===== src/rtl/alu_pkg.sv =====
// -----------------------------------------------------------------------------
// alu_pkg
// Shared definitions for the ALU operation sequencer and the 8-bit ALU:
// operand/result widths, sequencer state encoding and ALU opcode values.
// -----------------------------------------------------------------------------
package alu_pkg;

    // Operand width and the derived result width of the ALU.
    localparam int unsigned ALU_W     = 8;
    localparam int unsigned ALU_RES_W = 2 * ALU_W;

    // Sequencer state encoding.
    localparam int unsigned ST_W = 3;

    typedef enum logic [ST_W-1:0] {
        GET_OP = 3'd0,
        GET_A  = 3'd1,
        GET_B  = 3'd2,
        EXEC   = 3'd3,
        DONE   = 3'd4
    } state_e;

    // ALU select codes, {s1, s2}.
    localparam logic [1:0] OP_ADD0 = 2'b00;
    localparam logic [1:0] OP_ADD1 = 2'b01;
    localparam logic [1:0] OP_SUB  = 2'b10;
    localparam logic [1:0] OP_MUL  = 2'b11;

    // True in the states that take a byte from the input stream.
    function automatic logic is_get_state(input state_e s);
        return (s == GET_OP) || (s == GET_A) || (s == GET_B);
    endfunction

endpackage


===== src/rtl/alu_op_sequencer.sv =====
// -----------------------------------------------------------------------------
// alu_op_sequencer
// Collects a three-byte command (opcode, operand A, operand B) from a
// valid/ready byte stream, drives registered operands and selects into an
// external combinational ALU, captures its result after one settle cycle and
// offers it on a valid/ready result port. One command is in flight at a time.
//
// Ports:
//   clk, rst_n          clock (rising edge), async active-low reset
//   in_valid/in_data    input byte stream; in_ready accepts a byte
//   alu_a/alu_b         registered operands to the ALU
//   alu_s1/alu_s2       registered select bits to the ALU
//   alu_y               combinational ALU result
//   res_valid/res_data  captured result; res_ready consumes it
//   op_err              one-cycle pulse on a rejected opcode byte
//   op_count            number of consumed results (wrapping)
// -----------------------------------------------------------------------------
module alu_op_sequencer
    import alu_pkg::*;
#(
    parameter int unsigned W     = ALU_W,
    parameter int unsigned CNT_W = 8
) (
    input  logic             clk,
    input  logic             rst_n,
    input  logic             in_valid,
    input  logic [W-1:0]     in_data,
    output logic             in_ready,
    output logic [W-1:0]     alu_a,
    output logic [W-1:0]     alu_b,
    output logic             alu_s1,
    output logic             alu_s2,
    input  logic [2*W-1:0]   alu_y,
    output logic             res_valid,
    output logic [2*W-1:0]   res_data,
    input  logic             res_ready,
    output logic             op_err,
    output logic [CNT_W-1:0] op_count
);

    localparam int unsigned RES_W = 2 * W;
    localparam int unsigned OPH_W = W - 2;

    // Registered state and outputs.
    state_e           r_state;
    logic             r_in_ready;
    logic [W-1:0]     r_a;
    logic [W-1:0]     r_b;
    logic [1:0]       r_sel;
    logic             r_res_valid;
    logic [RES_W-1:0] r_res_data;
    logic             r_op_err;
    logic [CNT_W-1:0] r_op_count;

    // Next-state values.
    state_e           w_state_n;
    logic             w_in_ready_n;
    logic [W-1:0]     w_a_n;
    logic [W-1:0]     w_b_n;
    logic [1:0]       w_sel_n;
    logic             w_res_valid_n;
    logic [RES_W-1:0] w_res_data_n;
    logic             w_op_err_n;
    logic [CNT_W-1:0] w_op_count_n;

    logic             w_accept;
    logic             w_op_ok;

    // A byte is taken only when the registered ready is high; ready is
    // only ever high in the GET_* states.
    assign w_accept = in_valid & r_in_ready;

    // Legal opcodes use only the two select bits.
    assign w_op_ok  = (in_data[W-1:2] == OPH_W'(0));

    // State register.
    always_ff @(posedge clk or negedge rst_n) begin
        if (!rst_n) begin
            r_state <= GET_OP;
        end else begin
            r_state <= w_state_n;
        end
    end

    // Next-state and next-datapath logic.
    always_comb begin
        w_state_n     = r_state;
        w_a_n         = r_a;
        w_b_n         = r_b;
        w_sel_n       = r_sel;
        w_res_valid_n = r_res_valid;
        w_res_data_n  = r_res_data;
        w_op_err_n    = 1'b0;
        w_op_count_n  = r_op_count;

        case (r_state)
            GET_OP: begin
                if (w_accept) begin
                    if (w_op_ok) begin
                        w_sel_n   = in_data[1:0];
                        w_state_n = GET_A;
                    end else begin
                        w_op_err_n = 1'b1;
                    end
                end
            end
            GET_A: begin
                if (w_accept) begin
                    w_a_n     = in_data;
                    w_state_n = GET_B;
                end
            end
            GET_B: begin
                if (w_accept) begin
                    w_b_n     = in_data;
                    w_state_n = EXEC;
                end
            end
            EXEC: begin
                // Operands have been stable for a full cycle; capture.
                w_res_data_n  = alu_y;
                w_res_valid_n = 1'b1;
                w_state_n     = DONE;
            end
            DONE: begin
                if (r_res_valid && res_ready) begin
                    w_res_valid_n = 1'b0;
                    w_op_count_n  = r_op_count + CNT_W'(1);
                    w_state_n     = GET_OP;
                end
            end
            default: begin
                w_state_n = GET_OP;
            end
        endcase

        // Ready follows the state we are about to enter, so it is low in
        // reset and rises on the first clock after release.
        w_in_ready_n = is_get_state(w_state_n);
    end

    // Datapath and output registers.
    always_ff @(posedge clk or negedge rst_n) begin
        if (!rst_n) begin
            r_in_ready  <= 1'b0;
            r_a         <= W'(0);
            r_b         <= W'(0);
            r_sel       <= 2'b00;
            r_res_valid <= 1'b0;
            r_res_data  <= RES_W'(0);
            r_op_err    <= 1'b0;
            r_op_count  <= CNT_W'(0);
        end else begin
            r_in_ready  <= w_in_ready_n;
            r_a         <= w_a_n;
            r_b         <= w_b_n;
            r_sel       <= w_sel_n;
            r_res_valid <= w_res_valid_n;
            r_res_data  <= w_res_data_n;
            r_op_err    <= w_op_err_n;
            r_op_count  <= w_op_count_n;
        end
    end

    assign in_ready  = r_in_ready;
    assign alu_a     = r_a;
    assign alu_b     = r_b;
    assign alu_s1    = r_sel[1];
    assign alu_s2    = r_sel[0];
    assign res_valid = r_res_valid;
    assign res_data  = r_res_data;
    assign op_err    = r_op_err;
    assign op_count  = r_op_count;

endmodule

===== config.mk =====
export PLATFORM = asap7
export DESIGN_NAME = alu_op_sequencer
export DESIGN_NICKNAME = d
export VERILOG_FILES = /design/src/rtl/alu_pkg.sv /design/src/rtl/alu_op_sequencer.sv
export SDC_FILE = /design/constraint.sdc
export NUM_CORES = 1
export LEC_CHECK = 0
export ABC_AREA = 0
export BUFFER_PORTS_ARGS = -buffer_cell BUFx2_ASAP7_75t_R
export CAP_MARGIN = 10
export CORE_ASPECT_RATIO = 1.5
export CORE_MARGIN = 1
export CORE_UTILIZATION = 35
export CORNER = TC
export DETAILED_ROUTE_END_ITERATION = 8
export HOLD_SLACK_MARGIN = 5.0
export PLACE_DENSITY_LB_ADDON = 0.08
export REMOVE_ABC_BUFFERS = 1
export SYNTH_ARGS = -nofsm -noshare
export SYNTH_HDL_FRONTEND = slang
export SYNTH_SLANG_ARGS = --single-unit
export TNS_END_PERCENT = 20

===== constraint.sdc =====
# times in ps, capacitances in fF
create_clock -name clk -period 290 [get_ports clk]
set_input_delay 14.5 -clock clk [delete_from_list [all_inputs] [get_ports clk]]
set_output_delay 14.5 -clock clk [all_outputs]
set_load 5 [all_outputs]

==> results of run 1 <==
==> worst min-delay path by stage <==
stage,end,depth (start not counted)
after floorplan,alu_a[0]$_DFFE_PN0P_,0
after detailed placement,res_data[11]$_DFFE_PN0P_,2
after global routing,res_data[11]$_DFFE_PN0P_,4
after global placement,res_data[11]$_DFFE_PN0P_,2
after CTS,res_data[11]$_DFFE_PN0P_,4
final,op_count[3]$_DFFE_PN0P_,2
==> cells by family (layout without fill, tap and decap cells) <==
group | after synthesis | count (layout) | synth area share [%]
XOR/XNOR | 6 | 6 | 3.172
AO/OA/AOI/OAI | 44 | 44 | 13.20
AND/OR/NAND/NOR | 54 | 54 | 15.86
buffers and inverters | 61 | 185 | 10.25
other | 1 | 48 | 0.1379
flip-flops | 48 | 48 | 57.38
==> registers in the layout, summed over array words and instances (netlist names) <==
signal / flops
alu_a: 8
alu_b: 8
in_ready: 1
op_count: 8
op_err: 1
r_sel: 2
r_state: 3
res_data: 16
res_valid: 1
==> cell usage after synthesis <==
library cell   n
XNOR2x2        3
OAI21x1        2
AND3x1        17
OR5x1          3
BUFx2          5
AOI21x1        2
OA21x2        11
NOR3x1         1
AND5x1         1
BUFx6f         4
OR4x2          1
XNOR2x1        3
OA211x2        1
OR4x1          3
TIEHIx1        1
AND2x2        13
NAND2x1       10
OR5x2          1
INVx1         50
DFFASRHQNx1   48
OR3x1          4
AO32x1         1
AO21x1        27
INVx2          2
==> worst register-to-register path: cells and delay by family, from the launching register on <==
family                 cells  stage delay, ps
XOR/XNOR                   1              14
buffers and inverters      1              16
AND/OR/NAND/NOR            2             137
flip-flops                 1              79
==> where the power goes <==
group,switching [mW],total (mW),internal [mW]
Clock,0.0584,0.113,0.0544
Combinational,0.0398,0.0724,0.0325
Sequential,0.00700,0.151,0.144
Total,0.105,0.336,0.231
==> area by class of cell <==
class / count / area, um2 / share of cell area, %
flip-flops and latches: 48 / 18.20 / 40.06
multi-input cells: 104 / 10.22 / 22.50
repair buffers: 126 / 9.287 / 20.45
well taps: 84 / 2.449 / 5.393
inverters: 52 / 2.304 / 5.072
tie cells: 48 / 2.100 / 4.623
clock buffers: 7 / 0.8602 / 1.894
==> metrics by stage <==
stage / power [mW] / cell area, um2
final: 0.3364 / 45.42
after global routing: 0.3496 / 45.42
after CTS: 0.3400 / 45.42
after detailed placement: 0.2170 / 40.84
after global placement: 0.2166 / 40.84
after floorplan: 0.1939 / 32.82
==> routing by layer <==
layer / track usage [%] / up-vias / share of wire, % / routed length (um)
M4: 2.154 / 47 / 6.5 / 42
M2: 11.41 / 1289 / 35 / 227
M3: 13.59 / 112 / 51 / 331
M1: - / 960 / - / -
M7: 0 / - / 0 / 0
M5: 3.155 / 0 / 7.0 / 45
M6: 0 / 0 / 0 / 0
==> what timing repair did <==
| action | 4_1_cts | 5_1_grt |
|---|---|---|
| setup buffers | 0 | 0 |
| hold endpoints to repair | 84 | 0 |
| hold buffers | 51 | 0 |
==> metrics.txt, run 1 <==
Layout fillers 495; Yosys top cell by area DFFASRHQNx1; Die Area 133.4 um2; synth warn 1; Post-Layout Cell Count 469; cts bufs inserted 5; Cell Chain, Critical Path INVx2 -> OR5x1 -> OR5x1 -> XNOR2x1; CTS tree done; main area contributors after synthesis DFFASRHQNx1 (57%), AO21x1 (7.4%), INVx1 (6.9%); GRT Util Overall 6.199%; Leak 32.20 nW; commonest non-fill, non-tap cell in the layout BUFx2; Setup crit end op_count[7]$_DFFE_PN0P_; worst r2r src r_state[0]$_DFF_PN0_; WS Path Type reg -> reg; io pins 73; vias in the first global route 2403; setup TNS 0 ps; kind of start point of the critical path flop; peak supply drop 0.002486 V; Worst Reg-to-Reg Cells 4; clock skew 2.830 ps; placed insts 411; CORE AREA 87.57 um2; Cell Area, Synth 31.71 um2; CP bufs+invs 1; crit path max fanout 9; commonest non-fill, non-tap cells in the layout BUFx2 (123), INVx1 (50), DFFASRHQNx1 (48), TIEHIx1 (48), AO21x1 (27); final setup violation count 0; final core utilization 51.86%; largest net degree at the start of global routing 49; post-DP HPWL 458.7 um; clock-pin slew on the worst setup and hold paths 25 ps; DIE WIDTH 9.771 um; antenna cell count 0; outcome complete, no violations; Die Y 13.66 um; drt drc 0; routed vias/inst 5.134; required time of the critical path 330 ps; CP max stage delay 79 ps; post-synth top area share 57.38%; fin crit share 90.43%; WL per Instance 1.380 um; measured slew at the worst slew-check pin 208.4 ps; max_slew headroom 34.88%; layout cell share with drive strength beyond 1 42.86%; GRT overflow 0; Seq/Total Area, Yosys 57.38%; synth-to-layout area growth 43.22%; Cells after Synth 214; first-pass GRT wire length 1061 um; GP Congestion 0.5131; Final nets 413; Final Max Tran Viols 0; Crit path arrival time 302 ps; worst min path class in -> async; max_cap viols 0; critical path endpoint category flop; critical path depth in cells 4; CP delay by family, top simple AND/OR/NAND/NOR gates; port bufs 72; Setup WS pre-CTS 26.24 ps; final hold slack 8.532 ps; Starting Density 36.21%; R2R Setup Slk 28 ps; htree depth 2; clock period minus worst slack 262.2 ps; Worst path slowest cell DFFASRHQNx1; crit-path most repeated cell OR5x1; # clock sinks 48; Post-Syn Area per Cell 0.1482 um2; PnR worst setup slack 27.76 ps; pwr/cell area 7407 nW/um2; RSZ-0062 raised after global routing false; 1st-pass router iterations 4; Final Hold Fails 0; CP startpoint r_state[0]$_DFF_PN0_; capturing point of the worst reg2reg path op_count[7]$_DFFE_PN0P_; Root Driver BUFx4; post_cts resized 0; post-synth cell types 24; clock buffer depth 2; Max Fclk 3813 MHz; post-route ant nets 0; DRT iter0 DRCs 43; Seq cells post-synth 48; clock latency at the later pin of the worst-skew pair 57 ps; via count 2408; final WL 647 um; FP Rows 42
(Power assumes the default switching activity.)
==> run 2: changes to the inputs <==
ABC_AREA = 1   (was 0)
==> metrics.txt, run 2 <==
clock skew 3.425 ps (+0.5959 ps); max_slew headroom 29.53% (-5.3 points); P_int 0.5272 mW (+130%); peak supply drop 0.006358 V (+160%); Die Y 13.93 um (+2.0%); Starting Density 36.25% (+0.039 points); Final Hold Fails 0 (unchanged); commonest non-fill, non-tap cells in the layout BUFx2 (121), INVx1 (58), DFFASRHQNx1 (48), TIEHIx1 (48), NOR2x1 (44); post-synth cell types 24 (unchanged); # clock sinks 48 (unchanged); Post-Layout Cell Count 491 (+4.7%); WL per Instance 1.265 um (-8.3%); Net Switching 0.3975 mW (+280%); Cell Area, Synth 33.18 um2 (+4.6%); outcome complete, no violations; synth warn 1 (unchanged); first-pass GRT wire length 1048 um (-1.2%); clock buffer depth 2 (unchanged); Leak 31.02 nW (-3.7%); DRT iter0 DRCs 21 (-51%); synth cell count leaders INVx1 (58), DFFASRHQNx1 (48), NOR2x1 (44), AO21x1 (33), NAND2x1 (12); drt drc 0 (unchanged); max FFs per register 16 (unchanged); async set or reset register ratio after synthesis 100.0% (unchanged); pwr/cell area 19780 nW/um2 (+170%); Yosys top cell by area DFFASRHQNx1; clock-pin slew on the worst setup and hold paths 27 ps (+2 ps); vias in the first global route 2473 (+2.9%); placed insts 435 (+5.8%); FP Rows 43 (+2.4%); kind of start point of the critical path flop; R2R Setup Slk 53 ps (+25 ps); Root Driver BUFx4; layout cell share with drive strength beyond 1 36.79% (-6.1 points); cts bufs inserted 5 (unchanged); post_cts resized 0 (unchanged); measured slew at the worst slew-check pin 225.5 ps (+17.10 ps); DIE WIDTH 9.950 um (+1.8%); RSZ-0062 raised after global routing false; crit path max fanout 4 (-5); post-route ant nets 0 (unchanged); antenna cell count 0 (unchanged); fin crit share 81.70% (-8.7 points); Seq/Total Area, Yosys 54.83% (-2.5 points); max_cap viols 0 (unchanged); post-synth top area share 54.83% (-2.5 points); largest net degree at the start of global routing 49 (unchanged); GP Congestion 0.5260 (+2.5%); CTS tree done; GRT overflow 0 (unchanged); worst r2r src r_state[1]$_DFF_PN0_; io pins 73 (unchanged); post-DP HPWL 448.6 um (-2.2%); main area contributors after synthesis DFFASRHQNx1 (55%), NOR2x1 (12%), AO21x1 (8.7%); port bufs 72 (unchanged); routed vias/inst 4.868 (-5.2%); Cells after Synth 234 (+9.3%); CORE AREA 91.53 um2 (+4.5%); commonest non-fill, non-tap cell in the layout BUFx2; Cell Chain, Critical Path NAND2x1 -> NOR2x1 -> NAND2x1 -> NOR2x1 -> XOR2x2; critical path endpoint category flop; synth-to-layout area growth 40.91%; Post-CTS Setup Inserts 0 (unchanged); Post-Layout Inst Area 46.76 um2 (+3.0%); final setup violation count 0 (unchanged); Worst Reg-to-Reg Cells 5 (+1); final WL 621 um (-4.0%); htree depth 2 (unchanged); register share of total power 36.7% (-8.3 points); Gate power share 51.2% (+30 points); Seq cells post-synth 48 (unchanged); Pwr Total 0.9247 mW (+170%); Area after DPL 42.40 um2 (+3.8%); Max Fclk 4221 MHz (+11%); Crit path arrival time 279 ps (-23 ps); WS Path Type reg -> reg; required time of the critical path 332 ps (+2 ps); Post-Syn Area per Cell 0.1418 um2 (-4.3%); clock period minus worst slack 236.9 ps (-25.31 ps); CP max stage delay 71 ps (-8 ps); switch share 42.99% (+12 points); Final Max Tran Viols 0 (unchanged); Clock Power Share 12.1% (-21 points); via count 2390 (-0.75%); 1st-pass router iterations 2 (-2); Worst path slowest cell DFFASRHQNx1; clock latency at the later pin of the worst-skew pair 58 ps (about the same); Final nets 432 (+4.6%); most common cell in the synthesized netlist INVx1; capturing point of the worst reg2reg path op_count[6]$_DFFE_PN0P_; worst min path class in -> async; top_reg_cell synth DFFASRHQNx1; setup TNS 0 ps (unchanged); Die Area 138.6 um2 (+3.8%); GRT Util Overall 5.879% (-0.32 points)
-- run 2: final cells by class --
class / count / area, um2
clock inverters: 1 / 0.07290
multi-input cells: 118 / 11.39
repair buffers: 122 / 8.923
clock buffers: 7 / 0.7873
fillers: 525 / 44.78
well taps: 86 / 2.508
tie cells: 48 / 2.100
inverters: 61 / 2.785
flip-flops and latches: 48 / 18.20
-- run 2: power groups by stage --
stage               logic [mW]  clock network (mW)  registers, mW
global placement         0.464                   0          0.345
detailed placement       0.465                   0          0.346
global route             0.497               0.121          0.344
floorplan                0.349                   0          0.341
CTS                      0.477               0.116          0.340
finish                   0.473               0.112          0.339
-- run 2: metal layers --
metal  routed length (um)  vias up  track usage [%]
M2                    216     1272            11.18
M7                      0        -                0
M1                      -      977                -
M3                    301      104            11.67
M5                     37        0            2.883
M6                      0        0                0
M4                     66       37            3.276
-- run 2: how the worst max path moves through the flow --
stage / startpoint / endpoint / slack (ps) / depth (start not counted)
floorplan: r_state[0]$_DFF_PN0_ / r_state[2]$_DFF_PN0_ / 10 / 3
global placement: r_state[1]$_DFF_PN0_ / r_state[0]$_DFF_PN0_ / 58 / 6
detailed placement: r_state[1]$_DFF_PN0_ / r_state[0]$_DFF_PN0_ / 54 / 6
CTS: r_state[1]$_DFF_PN0_ / op_count[6]$_DFFE_PN0P_ / 50 / 5
global route: r_state[1]$_DFF_PN0_ / op_count[6]$_DFFE_PN0P_ / 44 / 5
finish: r_state[1]$_DFF_PN0_ / op_count[6]$_DFFE_PN0P_ / 53 / 5
-- run 2: worst max-delay path: cells and delay by family, from the launching register on --
kind                      cells  cell delay, ps
DFF                           1              71
and+or+nand+nor               4             111
xor gates and xnor gates      1              38
-- run 2: cell families after synthesis --
| group | share of synthesized area [%] |
|---|---|
| xor+xnor | 1.933 |
| other cells | 0.1318 |
| flops | 54.83 |
| simple gates | 20.39 |
| compound gates | 11.99 |
| buf+inv | 10.72 |
-- run 2: timing repair --
item / CTS / global route
endpoints found under the hold margin: 85 / 2
hold buffers: 46 / 2
endpoints found under the setup margin: 0 / 0
-- run 2: stage by stage --
step                worst slack, ps  hold slack [ps]  utilization, %
detailed placement            53.57            39.44           46.32
finish                        53.07            2.622           51.08
global route                  44.21            5.046           51.08
CTS                           50.24            5.729           50.92
global placement              57.97            39.25           46.32
floorplan                     9.845           -6.663               -
==> run 3: changes to the inputs <==
clock period = 210 ps   (was 290 ps; I/O delays follow)
==> metrics.txt, run 3 (synthesis gave the netlist of run 2 again) <==
outcome complete, but fails checks; violated checks negative setup slack; max FFs per register 16 (unchanged); setup TNS -114.0 ps (-114.0 ps); Starting Density 36.25% (unchanged); # clock sinks 48 (unchanged); clock-pin slew on the worst setup and hold paths 26 ps (about the same); commonest non-fill, non-tap cells in the layout BUFx2 (137), INVx1 (58), DFFASRHQNx1 (48), TIEHIx1 (48), NOR2x1 (44); M4 Wirelength 61 um (-7.6%); drt drc 0 (unchanged); Worst path slowest cell DFFASRHQNx1; largest net degree at the start of global routing 32 (-35%); Die Y 13.93 um (unchanged); GRT overflow 0 (unchanged); register share of total power 34.8% (-1.9 points); clock period minus worst slack 218.0 ps (-18.96 ps); CP max stage delay 77 ps (+6 ps); commonest non-fill, non-tap cell in the layout BUFx2; pwr/cell area 26590 nW/um2 (+34%); Net Switching 0.5695 mW (+43%); routed vias/inst 4.829 (-0.79%); GRT Util Overall 6.531% (+0.65 points); Clock Power Share 11.6% (-0.5 points); RSZ-0062 raised after global routing true; max_slew headroom 55.80% (+26 points); Crit path arrival time 271 ps (-8 ps); Setup WS pre-CTS -8.995 ps (-62.57 ps); DIE WIDTH 9.950 um (unchanged); antenna cell count 0 (unchanged); DRT iter0 DRCs 40 (+90%); M3 routed WL 360 um (+20%); Final Hold Fails 0 (unchanged); via count 2545 (+6.5%); kind of start point of the critical path flop; port bufs 72 (unchanged); final setup violation count 28 (+28); htree depth 2 (unchanged); measured slew at the worst slew-check pin 141.4 ps (-84.06 ps); peak supply drop 0.007777 V (+22%); FP Rows 43 (unchanged); GP Congestion 0.5121 (-2.6%); fin crit share 103.8% (+22 points); Cell Chain, Critical Path NAND2x2 -> NOR2x1 -> NAND2x1 -> NOR2x1 -> BUFx3 -> NAND3x1 -> NAND2x1; Die Area 138.6 um2 (unchanged); post-route ant nets 0 (unchanged); Post-Layout Cell Count 527 (+7.3%); switch share 42.46% (-0.53 points); first-pass GRT wire length 1161 um (+11%); post-DP HPWL 461.9 um (+3.0%); Gate power share 53.6% (+2.4 points); clock latency at the later pin of the worst-skew pair 57 ps (about the same); critical path endpoint category flop; layout cell share with drive strength beyond 1 42.63% (+5.8 points); M2 WL 242 um (+12%); final WL 699 um (+13%); worst min path class in -> async; WS Path Type reg -> reg; Root Driver BUFx4; Leak 37.02 nW (+19%); io pins 73 (unchanged); Layout fillers 543 (+3.4%); synth-to-layout area growth 51.98%; clock skew 2.892 ps (-0.5330 ps); CTS tree done; max_cap viols 0 (unchanged); Max Fclk 4588 MHz (+8.7%); PnR worst setup slack -7.970 ps (-61.04 ps); Final Max Tran Viols 0 (unchanged); cts bufs inserted 5 (unchanged); required time of the critical path 263 ps (-69 ps); clock buffer depth 2 (unchanged); P_int 0.7717 mW (+46%); crit path max fanout 3 (-1); vias in the first global route 2671 (+8.0%); WL per Instance 1.326 um (+4.9%); Final nets 468 (+8.3%); CORE AREA 91.53 um2 (unchanged); 1st-pass router iterations 3 (+1); placed insts 446 (+2.5%)
-- run 3: changes by cell type in the layout (fill, tap and decap cells not counted), sizes merged --
cell,before,now
BUF,129,164
NAND2,15,16
-- run 3: worst paths after layout --
kind	startpoint	to	slack, ps	cells after the start
worst min-delay path	rst_n	res_data[15]$_DFFE_PN0P_	7	5
max in group asynchronous	rst_n	alu_a[6]$_DFFE_PN0P_	110	6
worst max register to register	r_state[1]$_DFF_PN0_	op_count[7]$_DFFE_PN0P_	-8	7
worst min register to register	alu_a[2]$_DFFE_PN0P_	alu_a[2]$_DFFE_PN0P_	69	2
worst max-delay path	r_state[1]$_DFF_PN0_	op_count[7]$_DFFE_PN0P_	-8	7
min in group clk	res_ready	r_state[2]$_DFF_PN0_	8	4
-- run 3: routing by layer --
layer,part of all wire (%),track usage (%),vias to the layer above
M7,0,0,-
M6,0,0,0
M5,4.9,2.583,0
M4,8.7,2.627,34
M3,52,14.27,113
M2,35,12.30,1349
M1,-,-,1049
-- run 3: cell type report --
| cell class | count | area, um2 | area share (%) |
|---|---|---|---|
| tie cells | 48 | 2.100 | 4.163 |
| clock buffers | 7 | 0.7873 | 1.561 |
| flip-flops and latches | 48 | 18.20 | 36.08 |
| inverters | 61 | 2.785 | 5.522 |
| repair buffers | 157 | 12.19 | 24.17 |
| well taps | 86 | 2.508 | 4.973 |
| clock inverters | 1 | 0.07290 | 0.1446 |
| multi-input cells | 119 | 11.80 | 23.39 |
-- run 3: power groups by stage --
stage | clock network, mW | registers [mW] | logic (mW)
global route | 0.167 | 0.474 | 0.753
finish | 0.155 | 0.467 | 0.719
global placement | 0 | 0.472 | 0.663
floorplan | 0 | 0.471 | 0.481
CTS | 0.160 | 0.468 | 0.718
detailed placement | 0 | 0.474 | 0.665
-- run 3: repair_timing --
action | 4_1_cts | 5_1_grt
endpoints found under the hold margin | 85 | 0
pin swaps | 3 | 4
setup buffers | 4 | 2
hold buffers | 65 | 0
cloned | 2 | 0
resized for setup | 7 | 2
endpoints found under the setup margin | 14 | 46
-- run 3: through the flow --
step	cell area, um2	power (mW)	hold WS [ps]	utilization (%)
detailed placement	43.59	1.139	35.31	47.63
floorplan	34.47	0.9519	-10.66	-
CTS	50.21	1.346	5.089	54.86
finish	50.43	1.341	6.666	55.10
global route	50.43	1.394	5.831	55.10
global placement	43.59	1.136	35.15	47.63
-- run 3: critical path, delay by kind of cell (launching register included) --
| kind | cells | cell delay [ps] |
|---|---|---|
| flops | 1 | 77 |
| simple gates | 6 | 112 |
| buf+inv | 1 | 24 |
